`src/rtl/issue_stage_latch_if.sv`:
```
// Schedule -> issue latch -> register-read bundle.
// slave is the latch view, master the surrounding pipeline.
interface issue_stage_latch_if #(
  parameter int ISSUE_WIDTH  = 4,
  parameter int IQ_ENTRY_NUM = 16,
  parameter int IQ_PTR_W     = $clog2(IQ_ENTRY_NUM),
  parameter int PAYLOAD_W    = 64
);
  logic [ISSUE_WIDTH-1:0]           sc_valid;
  logic [ISSUE_WIDTH*IQ_PTR_W-1:0]  sc_ptr;
  logic [IQ_ENTRY_NUM-1:0]          flush_iq_entry;
  logic [ISSUE_WIDTH*IQ_PTR_W-1:0]  iq_rd_ptr;
  logic [ISSUE_WIDTH*PAYLOAD_W-1:0] iq_rd_payload;
  logic [ISSUE_WIDTH-1:0]           rr_valid;
  logic [ISSUE_WIDTH*IQ_PTR_W-1:0]  rr_ptr;
  logic [ISSUE_WIDTH*PAYLOAD_W-1:0] rr_payload;
  logic [ISSUE_WIDTH-1:0]           release_valid;
  logic [ISSUE_WIDTH*IQ_PTR_W-1:0]  release_ptr;

  modport master (
    output sc_valid, sc_ptr, flush_iq_entry,
    output iq_rd_payload,
    input  iq_rd_ptr, rr_valid, rr_ptr,
    input  rr_payload, release_valid, release_ptr
  );

  modport slave (
    input  sc_valid, sc_ptr, flush_iq_entry,
    input  iq_rd_payload,
    output iq_rd_ptr, rr_valid, rr_ptr,
    output rr_payload, release_valid, release_ptr
  );
endinterface

```
`src/rtl/issue_stage_latch.sv`:
```
// Per-lane issue latch: holds scheduled IQ pointers,
// kills flushed ops, releases entries, counts issues.
module issue_stage_latch #(
  parameter int ISSUE_WIDTH  = 4,
  parameter int IQ_ENTRY_NUM = 16,
  parameter int IQ_PTR_W     = $clog2(IQ_ENTRY_NUM),
  parameter int PAYLOAD_W    = 64,
  parameter int CNT_W        = 32
) (
  input  logic             clk,
  input  logic             rst,
  input  logic             stall,
  input  logic             clear,
  issue_stage_latch_if.slave bus,
  output logic [CNT_W-1:0] issued_cnt,
  output logic             dup_err
);

  typedef logic [ISSUE_WIDTH-1:0][IQ_PTR_W-1:0] ptr_vec_t;

  logic [ISSUE_WIDTH-1:0] lv, lv_nxt;
  ptr_vec_t               lp, lp_nxt;
  ptr_vec_t               sp;
  ptr_vec_t               rp;
  logic [ISSUE_WIDTH-1:0] rv;
  logic [ISSUE_WIDTH-1:0] fh, fi;
  logic [ISSUE_WIDTH-1:0] rr_v;
  logic [CNT_W:0]         pop;
  logic [CNT_W:0]         sum;
  logic                   dup_now;

  assign sp = bus.sc_ptr;

  always_comb begin
    fh = '0;
    fi = '0;
    for (int i = 0; i < ISSUE_WIDTH; i++) begin
      fh[i] = lv[i] && bus.flush_iq_entry[lp[i]];
      fi[i] = bus.flush_iq_entry[sp[i]];
    end
  end

  // clear beats stall, stall beats a fresh load
  always_comb begin
    lv_nxt = lv;
    lp_nxt = lp;
    if (clear) begin
      lv_nxt = '0;
    end else if (stall) begin
      lv_nxt = lv & ~fh;
    end else begin
      lv_nxt = bus.sc_valid & ~fi;
      lp_nxt = sp;
    end
  end

  assign rr_v = lv & ~fh & {ISSUE_WIDTH{~stall & ~clear}};

  assign bus.rr_valid      = rr_v;
  assign bus.rr_ptr        = lp;
  assign bus.iq_rd_ptr     = lp;
  assign bus.rr_payload    = bus.iq_rd_payload;
  assign bus.release_valid = rv;
  assign bus.release_ptr   = rp;

  always_comb begin
    pop = '0;
    for (int i = 0; i < ISSUE_WIDTH; i++)
      pop = pop + {{CNT_W{1'b0}}, rr_v[i]};
    sum = {1'b0, issued_cnt} + pop;
  end

  always_comb begin
    dup_now = 1'b0;
    for (int i = 0; i < ISSUE_WIDTH; i++)
      for (int j = i + 1; j < ISSUE_WIDTH; j++)
        if (lv[i] && lv[j] && lp[i] == lp[j])
          dup_now = 1'b1;
  end

  always_ff @(posedge clk or posedge rst) begin
    if (rst) begin
      lv         <= '0;
      lp         <= '0;
      rv         <= '0;
      rp         <= '0;
      issued_cnt <= '0;
      dup_err    <= 1'b0;
    end else begin
      lv      <= lv_nxt;
      lp      <= lp_nxt;
      rv      <= rr_v;
      rp      <= lp;
      dup_err <= dup_err | dup_now;
      if (sum[CNT_W])
        issued_cnt <= '1;
      else
        issued_cnt <= sum[CNT_W-1:0];
    end
  end

endmodule

```
`src/flat_wrapper.sv`:
```
// flat-port wrapper written by rule: the top's interface ports become plain ports
module issue_stage_latch_flat 
#(
  parameter int ISSUE_WIDTH  = 4,
  parameter int IQ_ENTRY_NUM = 16,
  parameter int IQ_PTR_W     = $clog2(IQ_ENTRY_NUM),
  parameter int PAYLOAD_W    = 64,
  parameter int CNT_W        = 32
)
  (clk, rst, stall, clear, issued_cnt, dup_err, bus_sc_valid, bus_sc_ptr, bus_flush_iq_entry, bus_iq_rd_payload, bus_iq_rd_ptr, bus_rr_valid, bus_rr_ptr, bus_rr_payload, bus_release_valid, bus_release_ptr);
  issue_stage_latch_if #(.ISSUE_WIDTH(ISSUE_WIDTH), .IQ_ENTRY_NUM(IQ_ENTRY_NUM), .IQ_PTR_W(IQ_PTR_W), .PAYLOAD_W(PAYLOAD_W)) bus_i ();
  input  logic clk;
  input  logic rst;
  input  logic stall;
  input  logic clear;
  output logic [CNT_W-1:0] issued_cnt;
  output logic dup_err;
  input wire logic [$bits(bus_i.sc_valid)-1:0] bus_sc_valid;
  input wire logic [$bits(bus_i.sc_ptr)-1:0] bus_sc_ptr;
  input wire logic [$bits(bus_i.flush_iq_entry)-1:0] bus_flush_iq_entry;
  input wire logic [$bits(bus_i.iq_rd_payload)-1:0] bus_iq_rd_payload;
  output wire logic [$bits(bus_i.iq_rd_ptr)-1:0] bus_iq_rd_ptr;
  output wire logic [$bits(bus_i.rr_valid)-1:0] bus_rr_valid;
  output wire logic [$bits(bus_i.rr_ptr)-1:0] bus_rr_ptr;
  output wire logic [$bits(bus_i.rr_payload)-1:0] bus_rr_payload;
  output wire logic [$bits(bus_i.release_valid)-1:0] bus_release_valid;
  output wire logic [$bits(bus_i.release_ptr)-1:0] bus_release_ptr;
  assign bus_i.sc_valid = bus_sc_valid;
  assign bus_i.sc_ptr = bus_sc_ptr;
  assign bus_i.flush_iq_entry = bus_flush_iq_entry;
  assign bus_i.iq_rd_payload = bus_iq_rd_payload;
  assign bus_iq_rd_ptr = bus_i.iq_rd_ptr;
  assign bus_rr_valid = bus_i.rr_valid;
  assign bus_rr_ptr = bus_i.rr_ptr;
  assign bus_rr_payload = bus_i.rr_payload;
  assign bus_release_valid = bus_i.release_valid;
  assign bus_release_ptr = bus_i.release_ptr;
  issue_stage_latch #(.ISSUE_WIDTH(ISSUE_WIDTH), .IQ_ENTRY_NUM(IQ_ENTRY_NUM), .IQ_PTR_W(IQ_PTR_W), .PAYLOAD_W(PAYLOAD_W), .CNT_W(CNT_W)) u_core (.clk(clk), .rst(rst), .stall(stall), .clear(clear), .bus(bus_i), .issued_cnt(issued_cnt), .dup_err(dup_err));
endmodule
```
`config.mk`:
```
export PLATFORM = asap7
export DESIGN_NAME = issue_stage_latch_flat
export DESIGN_NICKNAME = d
export VERILOG_FILES = /design/src/rtl/issue_stage_latch_if.sv /design/src/rtl/issue_stage_latch.sv /design/src/flat_wrapper.sv
export SDC_FILE = /design/constraint.sdc
export NUM_CORES = 1
export LEC_CHECK = 0
export BUFFER_PORTS_ARGS = -buffer_cell BUFx3_ASAP7_75t_R
export CAP_MARGIN = 20
export CORE_AREA = 2.5 2.5 19.4 19.6
export CORNER = WC
export CTS_CLUSTER_SIZE = 14
export DETAILED_ROUTE_END_ITERATION = 7
export DIE_AREA = 0 0 21.9 22.1
export GPL_TIMING_DRIVEN = 0
export PLACE_DENSITY = 0.77
export SYNTH_ARGS = -nofsm -noshare
export SYNTH_HDL_FRONTEND = slang
export SYNTH_SLANG_ARGS = --single-unit
export TNS_END_PERCENT = 100
```
`constraint.sdc`:
```
# times in ps, capacitances in fF
create_clock -name clk -period 1245 [get_ports clk]
set_clock_uncertainty 20 [all_clocks]
set_input_delay 249 -clock clk [delete_from_list [all_inputs] [get_ports clk]]
set_output_delay 249 -clock clk [all_outputs]
set_load 0.5 [all_outputs]
```
==> summary.txt <==
Synthesis
  • Sequential cell area fraction in the yosys report: 0.281
  • Commonest cells post-synth: BUFx2 (311), INVx1 (103), DFFASRHQNx1 (73)
  • Cell variety after synth: 37
  • Synth Cell Area: about 99 µm²
  • Area contributors post-synth: DFFASRHQNx1 (28%), BUFx2 (23%), OA211x2 (5.9%), NAND2x1 (5.8%), OR3x1 (4.7%)
  • Synthesis warning total: 1
  • Ys async rst share: 1.00
  • Flops & latches, synth: 73
  • Top_reg_cell synth: DFFASRHQNx1
  • Post-synth top area cell: DFFASRHQNx1
  • Post-synth top area share: 0.281
  • Cell with the most instances after synthesis: BUFx2
  • Synth Instances: 906
  • Avg Inst Size Synth: 0.109 µm²

Detailed routing
  • Routed wire length: roughly 4600 µm
  • Via count: 9764
  • Routed Antenna Nets: 0
  • Drt wl/cell: 3.11 µm
  • DRT iter0 DRCs: around 200
  • Vias per cell: 6.55
  • Drt pass-1 iters: 4
  • DRC Markers: 0

Clock network
  • Clock latency on the worst-skew pair: between 90 and 100 ps
  • CTS H-tree depth: 3
  • Hold Buf Count CTS: 0
  • Clk sink count: between 70 and 80
  • Clk buf depth: 2
  • Post-CTS setup buffers: 0
  • Root buffer cell: BUFx4
  • Num CTS Buffers: 9
  • Post-cts sizing count: 0
  • CTS tree: done
  • Clock slew at reported path FFs: 37 ps

Floorplan
  • Cell Rows: 62
  • Die area: 484 µm²
  • Core area: 282 µm²
  • Die Width: 21.9 µm
  • I/O Pins: 641
  • Initial Util: 0.349
  • Die Y: between 20 and 25 µm

Cells and area
  • Layout cell share with drive strength beyond 1: 0.635
  • Final Core Density: 0.496
  • # diodes: 0
  • Area grow syn2layout: 41.9%
  • # nets final: 1659

Place
  • Port bufs: 370
  • Final HPWL DP: 4110 µm
  • RePlAce Congestion: 0.599
  • Place WS: 23.4 ps

Setup path
  • Critical path type: input pin to register
  • CP Data Arrival Time: approximately 1200 ps
  • CP max FO: 10
  • Crit path max-delay cell type: FAx1
  • Critical Path Sink Type: register
  • Delay of the slowest critical-path stage: 160 ps
  • CP dominant cell by count: NAND2x1
  • Crit path cell chain: BUFx2 -> NAND2x1 -> OA211x2 -> OA21x2 -> OR4x1 -> AND2x4 -> XNOR2x2 -> OR3x1 -> FAx1 -> NAND2x1 -> FAx1 -> MAJx2 -> NAND2x1 -> OR3x1 -> BUFx3 -> NAND2x1
  • Crit start category: input pin
  • Crit path buf inv count: 2
  • Crit path max-delay family: simple AND/OR/NAND/NOR gates
  • Critical Path RT: 1312 ps

Timing
  • Final min period: roughly 1100 ps
  • # setup viols final: 0
  • Pins Over Slew Limit: 0
  • Final hold violations: 0
  • Max-slew headroom: 0.396
  • Final Cycle Share: 0.907
  • Achievable frequency: 886 MHz
  • Fin worst setup slack: approximately 120 ps
  • Worst Max-Slew Pin Slew: between 150 and 200 ps
  • RSZ-0062 raised after global routing: false
  • Setup TNS: 0 ps
  • Hold WS: 91.4 ps

Run
  • Max Cap Violations: 0

Pwr
  • Worst IR Drop VDD: 0.527 mV
  • PD cells: ~1400 nW/µm²
  • Leak pwr: 1680 nW

Global routing
  • Pin count of the biggest net entering global routing: 31
  • GRT overflow: 0
  • Number of global-route vias before repair: ~9000
  • Total Routing Usage GR: 0.109
  • First-pass GRT wire length: 6280 µm

Outcome
  • Status: finished, final reports clean

Worst hold path
  • HP Class: register to register
[metal layers]
layer  vias to the layer above  track usage  wire, µm
M1                        3491            -         -
M6                           0            0         0
M5                           2       0.0983       796
M2                        4714        0.175      1240
M7                           -            0         0
M3                        1072        0.172      1690
M4                         485        0.107       908
[cell type report]
class | instances | area, µm²
Inverter | 109 | 4.97
Fill cell | 1486 | 142
Sequential cell | 73 | 27.7
Clock inverter | 6 | 0.525
Buffer | 321 | 24.1
Multi-Input combinational cell | 402 | 41.8
Timing Repair Buffer | 372 | 33.0
Clock buffer | 10 | 0.991
Tie cell | 73 | 3.19
Tap cell | 124 | 3.62
[sequential cells by signal (all words and copies together), names as in the netlist]
register                  flops
u_core.bus.release_ptr       16
u_core.bus.release_valid      4
u_core.lv                     4
u_core.bus.iq_rd_ptr         16
u_core.issued_cnt            32
u_core.dup_err                1
[through the flow]
step | power, mW | cell area, µm² | instances
2_1_floorplan | 0.120 | 102 | 978
3_3_place_gp | 0.159 | 138 | 1472
3_5_place_dp | 0.160 | 138 | 1474
4_1_cts | 0.194 | 140 | 1490
5_1_grt | 0.200 | 140 | 1490
6_report | 0.192 | 140 | 1490
[where the power goes]
part           switching, mW  total, mW  internal (mW)
Clock                 0.0218     0.0346         0.0128
Combinational         0.0406      0.101         0.0589
Sequential           0.00479     0.0565         0.0515
[final timing paths]
path	startpoint	endpoint	slack [ps]	cells after the start
max	bus_flush_iq_entry[14]	u_core.issued_cnt[16]	116	16
max in group asynchronous	rst	u_core.lv[2]	932	4
min reg2reg	u_core.bus.iq_rd_ptr[13]	u_core.bus.release_ptr[13]	91	1
max reg2reg	u_core.bus.iq_rd_ptr[2]	u_core.issued_cnt[16]	162	16
min in group asynchronous	rst	u_core.bus.release_valid[0]	136	2
min	u_core.bus.iq_rd_ptr[13]	u_core.bus.release_ptr[13]	91	1
[cell usage in the layout (no fill, tap or decap), drive strengths merged, types with 3 or more instances in the layout]
master and count:
OAI21 5, XOR2 18, NOR2 24, OR3 53
AND2 9, OA211 50, AO32 3, AND3 16
AO21 35, OR5 4, DFFASRHQN 73, AND4 4
INV 115, NAND2 65, BUF 703, OA21 42
OR4 31, OR2 12, TIEHI 73, XNOR2 15
[worst reg2reg max path, delay by kind of cell (launching register included)]
| family | cells | stage delay (ps) |
|---|---|---|
| AND/OR/NAND/NOR | 7 | 380 |
| adder cells (fa/ha/maj) | 3 | 297 |
| buffers and inverters | 3 | 144 |
| AO/OA/AOI/OAI | 2 | 103 |
| flip-flops | 1 | 86 |
| XOR/XNOR | 1 | 45 |
[kinds of logic (layout without fill, tap and decap cells)]
| family | count (synthesis) | in the layout | share of synthesized area |
|---|---|---|---|
| buf+inv | 430 | 818 | 0.294 |
| simple gates | 221 | 221 | 0.207 |
| compound gates | 144 | 144 | 0.157 |
| flops | 73 | 73 | 0.281 |
| xor+xnor | 33 | 33 | 0.0537 |
| fa+ha+maj | 4 | 4 | 0.00681 |
| other cells | 1 | 73 | 0.000444 |
(Power assumes the default switching activity.)
